--- config.mk ---
export PLATFORM = ihp-sg13g2
export DESIGN_NAME = nes_pad_responder_flat
export DESIGN_NICKNAME = d
export VERILOG_FILES = /design/src/rtl/nes_pad_responder_if.sv /design/src/rtl/nes_pad_responder.sv /design/src/flat_wrapper.sv
export SDC_FILE = /design/constraint.sdc
export NUM_CORES = 1
export LEC_CHECK = 0
export BUFFER_PORTS_ARGS = -buffer_cell sg13g2_buf_1
export CORE_AREA = 20 20 83 86
export DETAILED_ROUTE_END_ITERATION = 12
export DIE_AREA = 0 0 103 106
export PLACE_DENSITY = 0.8
export SYNTH_ARGS = -nofsm -noshare
export SYNTH_HDL_FRONTEND = slang
export SYNTH_SLANG_ARGS = --single-unit
--- constraint.sdc ---
create_clock -name clk -period 2.25 [get_ports clk]
set_input_delay 0.675 -clock clk [delete_from_list [all_inputs] [get_ports clk]]
set_output_delay 0.675 -clock clk [all_outputs]
set_load 0.01 [all_outputs]
--- src/rtl/nes_pad_responder_if.sv ---
// Pad-side signal bundle for nes_pad_responder.
// The master side is the console/host plus button source; the slave side is
// the responder, which drives the serial data and the status outputs.
interface nes_pad_responder_if #(
  parameter int NUM_BITS = 8
) ();

  // Handshake semantics: there is no valid/ready pair. nes_latch is a level
  // strobe (high = capture buttons and restart the frame), nes_clk advances
  // one bit per rising edge, and nes_data is valid whenever the host samples
  // it after the responder's pin-to-data latency has elapsed.
  logic [NUM_BITS-1:0] buttons;
  logic                nes_latch;
  logic                nes_clk;
  logic                nes_data;
  logic                frame_done;
  logic [4:0]          shift_count;

  modport master (
    output buttons,
    output nes_latch,
    output nes_clk,
    input  nes_data,
    input  frame_done,
    input  shift_count
  );

  modport slave (
    input  buttons,
    input  nes_latch,
    input  nes_clk,
    output nes_data,
    output frame_done,
    output shift_count
  );

endinterface

--- src/rtl/nes_pad_responder.sv ---
// Game-pad emulator: answers an NES/SNES-style host. A latch strobe captures
// the button vector, each host clock rising edge shifts out the next bit on
// an active-low serial line, and a one-cycle pulse marks the end of a frame.
// Host lines are asynchronous and are resynchronized before any use.
module nes_pad_responder #(
  parameter int NUM_BITS    = 8,
  parameter int SYNC_STAGES = 2
) (
  input  logic                 clk,
  input  logic                 rst_n,
  nes_pad_responder_if.slave   pad,
  output logic [1:0]           dbg_state
);

  typedef enum logic [1:0] {
    ST_IDLE  = 2'd0,
    ST_LOAD  = 2'd1,
    ST_SHIFT = 2'd2,
    ST_DONE  = 2'd3
  } state_t;

  // Value of shift_count at which the next shift completes the frame.
  localparam logic [4:0] LAST_SHIFT = 5'(NUM_BITS - 1);

  // Synchronizer chains; index 0 samples the pin.
  logic [SYNC_STAGES-1:0] latch_sync;
  logic [SYNC_STAGES-1:0] nclk_sync;
  logic                   nclk_hist;
  logic                   latch_s;
  logic                   nclk_s;
  logic                   nclk_rise;

  state_t                 state, state_n;
  logic [NUM_BITS-1:0]    shreg, shreg_n;
  logic [4:0]             count, count_n;
  logic                   done_n;
  logic                   data_q;
  logic                   done_q;

  // Bring the asynchronous host strobes into the clk domain.
  always_ff @(posedge clk or negedge rst_n) begin
    if (!rst_n) begin
      latch_sync <= '0;
      nclk_sync  <= '0;
    end else begin
      latch_sync <= {latch_sync[SYNC_STAGES-2:0], pad.nes_latch};
      nclk_sync  <= {nclk_sync[SYNC_STAGES-2:0], pad.nes_clk};
    end
  end

  assign latch_s = latch_sync[SYNC_STAGES-1];
  assign nclk_s  = nclk_sync[SYNC_STAGES-1];

  // History flop for edge detection; it only ever follows the synchronized
  // level, so a host clock held high across reset release produces at most
  // one edge, and that edge lands in IDLE where it is ignored.
  always_ff @(posedge clk or negedge rst_n) begin
    if (!rst_n) begin
      nclk_hist <= 1'b0;
    end else begin
      nclk_hist <= nclk_s;
    end
  end

  assign nclk_rise = nclk_s & ~nclk_hist;

  // State, shift register, counter and done flag registers.
  always_ff @(posedge clk or negedge rst_n) begin
    if (!rst_n) begin
      state  <= ST_IDLE;
      shreg  <= '0;
      count  <= '0;
      done_q <= 1'b0;
    end else begin
      state  <= state_n;
      shreg  <= shreg_n;
      count  <= count_n;
      done_q <= done_n;
    end
  end

  // Next-state logic: latch has priority over everything, including a
  // host clock edge arriving in the same cycle.
  always_comb begin
    state_n = state;
    shreg_n = shreg;
    count_n = count;
    done_n  = 1'b0;

    if (latch_s) begin
      state_n = ST_LOAD;
      shreg_n = pad.buttons;
      count_n = '0;
    end else begin
      case (state)
        ST_LOAD: begin
          // Keep the buttons captured in the last latched cycle.
          state_n = ST_SHIFT;
        end
        ST_SHIFT: begin
          if (nclk_rise) begin
            shreg_n = {1'b0, shreg[NUM_BITS-1:1]};
            count_n = count + 5'd1;
            if (count == LAST_SHIFT) begin
              state_n = ST_DONE;
              done_n  = 1'b1;
            end
          end
        end
        ST_DONE: begin
          // Frame complete: extra host clocks are ignored until next latch.
          state_n = ST_DONE;
        end
        default: begin
          // IDLE: wait for the first latch; host clocks are ignored.
          state_n = ST_IDLE;
        end
      endcase
    end
  end

  // Serial output flop: active-low copy of the current LSB while a frame is
  // being loaded or shifted, idle-high otherwise.
  always_ff @(posedge clk or negedge rst_n) begin
    if (!rst_n) begin
      data_q <= 1'b1;
    end else if (state == ST_LOAD || state == ST_SHIFT) begin
      data_q <= ~shreg[0];
    end else begin
      data_q <= 1'b1;
    end
  end

  assign pad.nes_data    = data_q;
  assign pad.frame_done  = done_q;
  assign pad.shift_count = count;
  assign dbg_state       = state;

endmodule

--- src/flat_wrapper.sv ---
// flat-port wrapper written by rule: the top's interface ports become plain ports
module nes_pad_responder_flat 
#(
  parameter int NUM_BITS    = 8,
  parameter int SYNC_STAGES = 2
)
  (clk, rst_n, dbg_state, pad_buttons, pad_nes_latch, pad_nes_clk, pad_nes_data, pad_frame_done, pad_shift_count);
  nes_pad_responder_if #(.NUM_BITS(NUM_BITS)) pad_i ();
  input  logic clk;
  input  logic rst_n;
  output logic [1:0] dbg_state;
  input wire logic [$bits(pad_i.buttons)-1:0] pad_buttons;
  input wire logic [$bits(pad_i.nes_latch)-1:0] pad_nes_latch;
  input wire logic [$bits(pad_i.nes_clk)-1:0] pad_nes_clk;
  output wire logic [$bits(pad_i.nes_data)-1:0] pad_nes_data;
  output wire logic [$bits(pad_i.frame_done)-1:0] pad_frame_done;
  output wire logic [$bits(pad_i.shift_count)-1:0] pad_shift_count;
  assign pad_i.buttons = pad_buttons;
  assign pad_i.nes_latch = pad_nes_latch;
  assign pad_i.nes_clk = pad_nes_clk;
  assign pad_nes_data = pad_i.nes_data;
  assign pad_frame_done = pad_i.frame_done;
  assign pad_shift_count = pad_i.shift_count;
  nes_pad_responder #(.NUM_BITS(NUM_BITS), .SYNC_STAGES(SYNC_STAGES)) u_core (.clk(clk), .rst_n(rst_n), .pad(pad_i), .dbg_state(dbg_state));
endmodule
==> flow_metrics.tcl, run 1 <==
set metrics [dict create \
    outcome "finished clean" \
    core_area_um2 3770 \
    fillCellCount 206 \
    htree_levels 2 \
    antenna_left 0 \
    critPathTopFamily "flip-flops" \
    hp-class "flip-flop to flip-flop" \
    layout_min_cycle_time_ps 1250 \
    numCtsBuffers 5 \
    synth_seq_cells 22 \
    synthCells 104 \
    routabilityCongestion 0.512 \
    final_area_um2 2070 \
    tns_ps 0 \
    numPortBuffers 20 \
    globalRouteOverflowTotal 0 \
    drv_fanout 0 \
    clock_skew_ps 5.90 \
    post_cts_hold_buffer_count 0 \
    drt_iter0_drc 64 \
    rsz0062_at_grt "no" \
    synth_commonest_cells "dfrbpq_1, nand3_1, nor2b_1" \
    grt_pass1_wl_um 4720 \
    clk_pin_slew_ps 60 \
    synth_top_area_share 0.573 \
    drive_gt1_frac 0.0588 \
    end_kind "primary output" \
    area_growth_pct 10.0 \
    synth_cell_type_count 21 \
    post_cts.repair.setup_buffers 0 \
    drv_cap 0 \
    finalHoldViolCount 0 \
    wirelength_um 2890 \
    critical_path_arrival_ps 570 \
    cts.path.max_buffers 2 \
    synth_area_leaders "dfrbpq_1, nand3_1, nor2b_1" \
    route.detailed.drc 0 \
    slew_viol_final 0 \
    grt_max_degree 9 \
    vdd_drop_max_uv 2850 \
    via_per_inst 5.89 \
    hpwl_um 2250 \
    powerDensity_nw_per_um2 355 \
    reg2reg_depth 6 \
    antennaDiodeCount 0 \
    cp_max_fo 7 \
    p_leak_nw 116 \
    cts_tree "done" \
    clockRootBuffer "buf_2" \
    crit_type "flip-flop to primary output" \
    worstHoldStart "u_core.latch_sync[0]" \
    crit_required_ps 1570 \
    synth_top_area_cell "dfrbpq_1" \
    hold_path_depth 0 \
    start_util 0.499 \
    timing.slew.headroom 0.910 \
    nets 148 \
    cp_cell_sequence "buf_1" \
    ys_seq_area_frac 0.573 \
    r2r_setup_slack_ps 1210 \
    pre_cts_ws_ps 900 \
    rr_startpoint "u_core.latch_sync[1]" \
    die_w_um 103 \
    synth_most_common_cell "dfrbpq_1" \
    grt_use_total 0.0399 \
    cts_num_sinks 22 \
    avgSynthCellArea_um2 18.1 \
    io_pins 21 \
    cp_slowest_cell "dfrbpq_1" \
    ys.flop_type "dfrbpq_1" \
    cpPeakStageDelay_ps 260 \
    setup_viol 0 \
    yosys_warnings 1 \
    drtPass1Iterations 4 \
    antenna_found_initial 0 \
    cp_num_cells 1 \
    grt_pass1_vias 805 \
    synth_nets 116 \
    min_period_over_period 0.556 \
    place_area_um2 2010 \
    die_area_um2 10900 \
    worstMarginPinSlew_ps 225 \
    rows 16 \
    hold_ws_ps 200 \
    fp.dieH_um 106 \
    critPathLaunchType "flip-flop" \
    syn_area_um2 1880 \
    fmax_mhz 800 \
    via_count 801 \
    nWellTaps 0 \
    ctsResizeCount 0 \
    crit_buf_inv 1 \
    holdPathEnd "u_core.latch_sync[1]" \
    wire_per_inst_um 21.3 \
    clk_latency_ps 190 \
    timing.rr.end "u_core.shreg[1]" \
    setup_slack_ps 1000 \
]
[flip-flops by register name, indices dropped and copies added, names as in the netlist]
| register | count |
|---|---|
| u_core.dbg_state | 2 |
| u_core.latch_sync | 2 |
| u_core.nclk_hist | 1 |
| u_core.nclk_sync | 2 |
| u_core.pad.frame_done | 1 |
| u_core.pad.nes_data | 1 |
| u_core.pad.shift_count | 5 |
| u_core.shreg | 8 |
[worst max-delay path by stage]
stage                           to                      start
2_1_floorplan   pad_shift_count[0]  u_core.pad.shift_count[0]
3_3_place_gp   u_core.pad.nes_data                      rst_n
3_5_place_dp   u_core.dbg_state[0]                      rst_n
4_1_cts         pad_shift_count[0]  u_core.pad.shift_count[0]
5_1_grt         pad_shift_count[0]  u_core.pad.shift_count[0]
6_report        pad_shift_count[0]  u_core.pad.shift_count[0]
[stage by stage]
stage	power, mW	util	cells
after floorplan	0.604	-	104
after global placement	0.618	0.534	129
after detailed placement	0.620	0.534	129
after CTS	0.742	0.549	136
after global routing	0.764	0.549	136
final	0.736	0.549	136
[routing by layer]
metal / share of wire / global-route usage / up-vias / wire length [um]
Metal3: 0.43 / 0.0596 / 22 / 1260
Metal2: 0.50 / 0.107 / 343 / 1460
Metal5: 0.011 / 0 / - / 31
Metal4: 0.050 / 0 / 5 / 145
Metal1: - / - / 431 / -
[layout make-up]
class | instances | area (um2) | share of cell area
Clock buffer | 5 | 45.4 | 0.0219
Multi-Input combinational cell | 70 | 677 | 0.327
Inverter | 5 | 27.2 | 0.0131
Timing Repair Buffer | 32 | 232 | 0.112
Clock inverter | 2 | 10.9 | 0.00526
Sequential cell | 22 | 1080 | 0.521
[where the power goes]
| part | internal [mW] | total [mW] | switching (mW) |
|---|---|---|---|
| logic | 0.0235 | 0.0565 | 0.0330 |
| clock network | 0.0471 | 0.125 | 0.0778 |
| registers | 0.547 | 0.554 | 0.00733 |
| total | 0.618 | 0.736 | 0.118 |
[worst reg2reg max path, delay by kind of cell (launching register included)]
family | cells | stage delay [ps]
AOI/OAI and AO/OA | 1 | 50
buffers and inverters | 3 | 490
DFF | 1 | 230
and+or+nand+nor | 2 | 160
[cells by family after synthesis]
| kind of cell | count (synthesis) | share of synthesized area |
|---|---|---|
| simple gates | 52 | 0.253 |
| flops | 22 | 0.573 |
| compound gates | 14 | 0.0684 |
| buf+inv | 12 | 0.0675 |
| mux | 4 | 0.0386 |
[cell usage in the layout (no fill, tap or decap), drive strengths merged, types with 4 or more instances in the layout]
cell type / instances
nor2: 5
nand2: 9
dfrbpq: 22
nand3: 15
buf: 37
mux2: 4
inv: 7
nor2b: 13
o21ai: 10
No activity file was read; power rests on OpenSTA's default activity.
==> run 2, diff against run 1 <==
Settings changed: ABC_AREA set to 1, PLACE_DENSITY 0.8 to 0.78.
Clock period 2.25 ns to 1.1 ns, I/O delays scaled along.
==> run 2 against run 1 <==
Net effect: total power grew 100%; critical path depth up 5; global-route usage rose by 0.12 points; worst setup slack lost 790 ps; sequential share of layout area increased by 4.9 points; routed wire length down 1.1%; non-clock buffer count fell by 7; sequential power grew 100%; via count is 14% lower; largest power group unchanged; synthesized cell count decreased by 9.6%; worst hold slack improved by 1.9 ps.
==> flow_metrics.tcl, run 2 <==
set metrics [dict create \
    outcome "finished clean" \
    synth_nets 106 \
    yosys_warnings 1 \
    crit_buf_inv 2 \
    worstMarginPinSlew_ps 190 \
    via_per_inst 5.59 \
    layout_min_cycle_time_ps 894 \
    wl_metal2_um 1590 \
    hp-class "flip-flop to flip-flop" \
    powerDensity_nw_per_um2 779 \
    numCtsBuffers 5 \
    grt_pass1_wl_um 4630 \
    htree_levels 2 \
    post_cts_hold_buffer_count 0 \
    synth_commonest_cells "dfrbpq_1, nor2_1, inv_1" \
    wl_metal4_um 110 \
    ys_seq_area_frac 0.637 \
    cts.path.max_buffers 2 \
    cts_tree "done" \
    critPathTopFamily "buffers and inverters" \
    core_area_um2 3770 \
    clk_latency_ps 200 \
    timing.rr.end "u_core.shreg[1]" \
    finalNonFillerCells 123 \
    globalRouteOverflowTotal 0 \
    critPathLaunchType "flip-flop" \
    min_period_over_period 0.813 \
    drt_iter0_drc 66 \
    slew_viol_final 0 \
    post_cts.repair.setup_buffers 0 \
    route.detailed.drc 0 \
    rows 16 \
    cp_slowest_cell "dfrbpq_1" \
    fp.dieH_um 106 \
    drv_fanout 0 \
    end_kind "flip-flop" \
    synth_seq_cells 22 \
    clockRootBuffer "buf_2" \
    worstHoldStart "u_core.latch_sync[0]" \
    cp_max_fo 7 \
    rsz0062_at_grt "no" \
    setup_viol 0 \
    synth_cell_type_count 18 \
    synth_top_area_cell "dfrbpq_1" \
    fmax_mhz 1120 \
    start_util 0.449 \
    post-place-cells 116 \
    numPortBuffers 20 \
    drv_cap 0 \
    timing.slew.headroom 0.924 \
    cpPeakStageDelay_ps 200 \
    wire_per_inst_um 23.2 \
    nWellTaps 0 \
    largest_reg_flops 8 \
    final_common_cell "buf_1" \
    antennaDiodeCount 0 \
    dr_wl_metal3_um 1160 \
    antenna_found_initial 0 \
    drive_gt1_frac 0.130 \
    antenna_left 0 \
    die_area_um2 10900 \
    avgSynthCellArea_um2 18.0 \
    hold_path_depth 0 \
    drtPass1Iterations 4 \
    crit_required_ps 1160 \
    synth_area_leaders "dfrbpq_1, nor2_1, a22oi_1" \
    synth_top_area_share 0.637 \
    area_growth_pct 11.8 \
    layout_common_cells "buf_1, dfrbpq_1, inv_1" \
    ys.flop_type "dfrbpq_1" \
    reg2reg_depth 6 \
    hpwl_um 2160 \
    clock_skew_ps 6.63 \
    regMostFlops "u_core.shreg" \
    wirelength_um 2860 \
    rr_startpoint "u_core.dbg_state[0]" \
    finalHoldViolCount 0 \
    critical_path_arrival_ps 960 \
    via_count 688 \
    cts_num_sinks 22 \
    synthCells 94 \
    post-route-util 0.501 \
    tns_ps 0 \
    synth_most_common_cell "dfrbpq_1" \
    crit_type "flip-flop to flip-flop" \
    nets 135 \
    clk_pin_slew_ps 60 \
    syn_area_um2 1690 \
    grt_pass1_vias 697 \
    io_pins 21 \
    p_leak_nw 123 \
    routabilityCongestion 0.505 \
    die_w_um 103 \
    grt_use_total 0.0410 \
    r2r_setup_slack_ps 210 \
    holdPathEnd "u_core.latch_sync[1]" \
    vdd_drop_max_uv 2780 \
    grt_max_degree 9 \
    cp_cell_sequence "inv_2 > nand2_2 > nor2_2 > buf_1 > a22oi_1 > o21ai_1" \
    ctsResizeCount 0 \
    power.total_mw 1.47 \
]
==> run 2: routing by layer <==
layer,part of all wire,vias up,global-route usage
Metal2,0.56,293,0.116
Metal3,0.40,16,0.0573
Metal1,-,379,-
Metal5,0,-,0
Metal4,0.039,0,0
==> run 2: kinds of logic after synthesis <==
logic type	synth area share
AO/OA/AOI/OAI	0.104
buffers and inverters	0.0729
flip-flops	0.637
AND/OR/NAND/NOR	0.187
==> run 2: layout make-up <==
class / instances / area, um2
Clock inverter: 2 / 10.9
Clock buffer: 5 / 45.4
Inverter: 14 / 81.6
Multi-Input combinational cell: 55 / 492
Fill cell: 228 / 1880
Sequential cell: 22 / 1080
Timing Repair Buffer: 25 / 185
==> run 2: stage by stage <==
step / hold slack (ps) / setup WS, ps / instance area, um2
detailed placement: 186 / 232 / 1840
global placement: 185 / 256 / 1840
finish: 202 / 206 / 1890
global route: 183 / 116 / 1890
floorplan: 184 / 357 / 1690
CTS: 201 / 206 / 1890
==> run 2: worst reg2reg max path: cells and delay by family, from the launching register on <==
family                 cells  stage delay, ps
and+or+nand+nor            2             190
buffers and inverters      2             230
DFF                        1             200
AOI/OAI and AO/OA          2             150
==> run 2: where the power goes <==
part,total (mW),internal (mW),switching (mW)
Combinational,0.0880,0.0323,0.0557
Clock,0.259,0.0963,0.163
Sequential,1.13,1.11,0.0131
==> run 2: how the worst max path moves through the flow <==
stage,from,cells past startpoint,to,slack [ps]
finish,u_core.dbg_state[0],6,u_core.shreg[1],210
global route,u_core.dbg_state[0],6,u_core.shreg[5],120
CTS,u_core.pad.shift_count[3],1,pad_shift_count[3],210
detailed placement,rst_n,2,u_core.shreg[5],230
global placement,rst_n,2,u_core.shreg[5],260
floorplan,u_core.dbg_state[0],7,u_core.pad.shift_count[4],360
==> run 3, diff against run 2 <==
Settings changed: PLACE_DENSITY 0.78 to 0.75.
Clock period 1.1 ns to 0.9 ns, I/O delays scaled along.
==> run 3 against run 2 <==
Net effect: design area rose by 2.4%; flip-flop and latch count did not move; global-route usage fell by 0.067 points; non-clock buffer count rose by 3; routed wire length fell by 2.3%; combinational power rose by 27%; largest power group unchanged.
==> flow_metrics.tcl, run 3 (synthesized netlist as in run 2, its figures left out) <==
set metrics [dict create \
    via_per_inst 5.73 \
    hpwl_um 2200 \
    drv_cap 0 \
    via_count 722 \
    drt_iter0_drc 29 \
    slew_viol_final 0 \
    fp.dieH_um 106 \
    grt_pass1_wl_um 4630 \
    numCtsBuffers 5 \
    clk_latency_ps 200 \
    start_util 0.449 \
    crit_buf_inv 1 \
    wirelength_um 2790 \
    drive_gt1_frac 0.151 \
    cts.path.max_buffers 2 \
    final_area_um2 1940 \
    cp_slowest_cell "dfrbpq_1" \
    core_area_um2 3770 \
    antennaDiodeCount 0 \
    clockRootBuffer "buf_2" \
    clock_skew_ps 9.88 \
    worstMarginPinSlew_ps 152 \
    setup_viol 0 \
    wire_per_inst_um 22.1 \
    fmax_mhz 1200 \
    hold_path_depth 1 \
    cp_max_fo 5 \
    grt_pass1_vias 748 \
    die_area_um2 10900 \
    drtPass1Iterations 4 \
    final_common_cell "buf_1" \
    route.detailed.drc 0 \
    critPathLaunchType "flip-flop" \
    antenna_left 0 \
    io_pins 21 \
    critPathTopFamily "flip-flops" \
    rows 16 \
    pre_cts_ws_ps -0.516 \
    numPortBuffers 20 \
    cp_cell_sequence "buf_1" \
    htree_levels 2 \
    fillCellCount 226 \
    crit_required_ps 630 \
    hp-class "input port to flip-flop" \
    cp_num_cells 1 \
    cts_num_sinks 22 \
    setup_slack_ps 66.7 \
    timing.slew.headroom 0.939 \
    critical_path_arrival_ps 560 \
    clk_pin_slew_ps 70 \
    routabilityCongestion 0.495 \
    cts_tree "done" \
    end_kind "primary output" \
    area_growth_pct 14.5 \
    finalHoldViolCount 0 \
    antenna_found_initial 0 \
    outcome "finished clean" \
    seq_area_um2 1080 \
    nets 138 \
    die_w_um 103 \
    layout_common_cells "buf_1, dfrbpq_1, inv_1" \
    drv_fanout 0 \
    grt_use_total 0.0404 \
    vdd_drop_max_uv 3430 \
    nWellTaps 0 \
    globalRouteOverflowTotal 0 \
    hold_ws_ps 148 \
    p_leak_nw 121 \
    cpPeakStageDelay_ps 240 \
    place_area_um2 1840 \
    multi_input_area_um2 492 \
    grt_max_degree 9 \
    regMostFlops "u_core.shreg" \
    min_period_over_period 0.926 \
    power.total_mw 1.82 \
    reg2reg_depth 7 \
    largest_reg_flops 8 \
    layout_min_cycle_time_ps 833 \
    powerDensity_nw_per_um2 937 \
    crit_type "flip-flop to primary output" \
]
[run 3: changes by cell type in the layout (fill, tap and decap cells not counted), sizes merged]
cell	before	now
buf	30	33
[run 3: cell type report]
type                            count  area share
Timing Repair Buffer               28       0.115
Sequential cell                    22       0.558
Multi-Input combinational cell     55       0.254
Clock inverter                      2     0.00562
Inverter                           14      0.0440
Clock buffer                        5      0.0234
[run 3: layer usage]
| layer | vias up | routed length [um] | GRT usage |
|---|---|---|---|
| Metal1 | 385 | - | - |
| Metal2 | 318 | 1400 | 0.102 |
| Metal3 | 19 | 1310 | 0.0652 |
| Metal4 | 0 | 79 | 0 |
| Metal5 | - | 0 | 0 |
[run 3: final timing paths]
check / from / end / slack (ps)
worst max-delay path: u_core.pad.shift_count[3] / pad_shift_count[3] / 70
worst max register to register: u_core.dbg_state[0] / u_core.pad.shift_count[4] / 70
min in group asynchronous: rst_n / u_core.latch_sync[0] / 300
max in group asynchronous: rst_n / u_core.shreg[7] / 380
worst min register to register: u_core.latch_sync[0] / u_core.latch_sync[1] / 200
worst min-delay path: pad_nes_clk / u_core.nclk_sync[0] / 150
[run 3: what timing repair did]
action                     in CTS  in global routing
hold buffers                    0                  0
setup endpoints to repair       1                  6
setup buffers                   0                  2
pin swaps                       0                  2
gates resized for setup         1                  5
[run 3: report_power, final]
part	internal, mW	switching [mW]
Combinational	0.0429	0.0690
Clock	0.118	0.203
Sequential	1.36	0.0185
[run 3: per-stage QoR]
stage	util	setup TNS, ps	instances
after floorplan	-	0	94
after global placement	0.488	0	117
after detailed placement	0.488	-0.516	117
after CTS	0.504	0	124
after global routing	0.513	-3.92	126
final	0.513	0	126
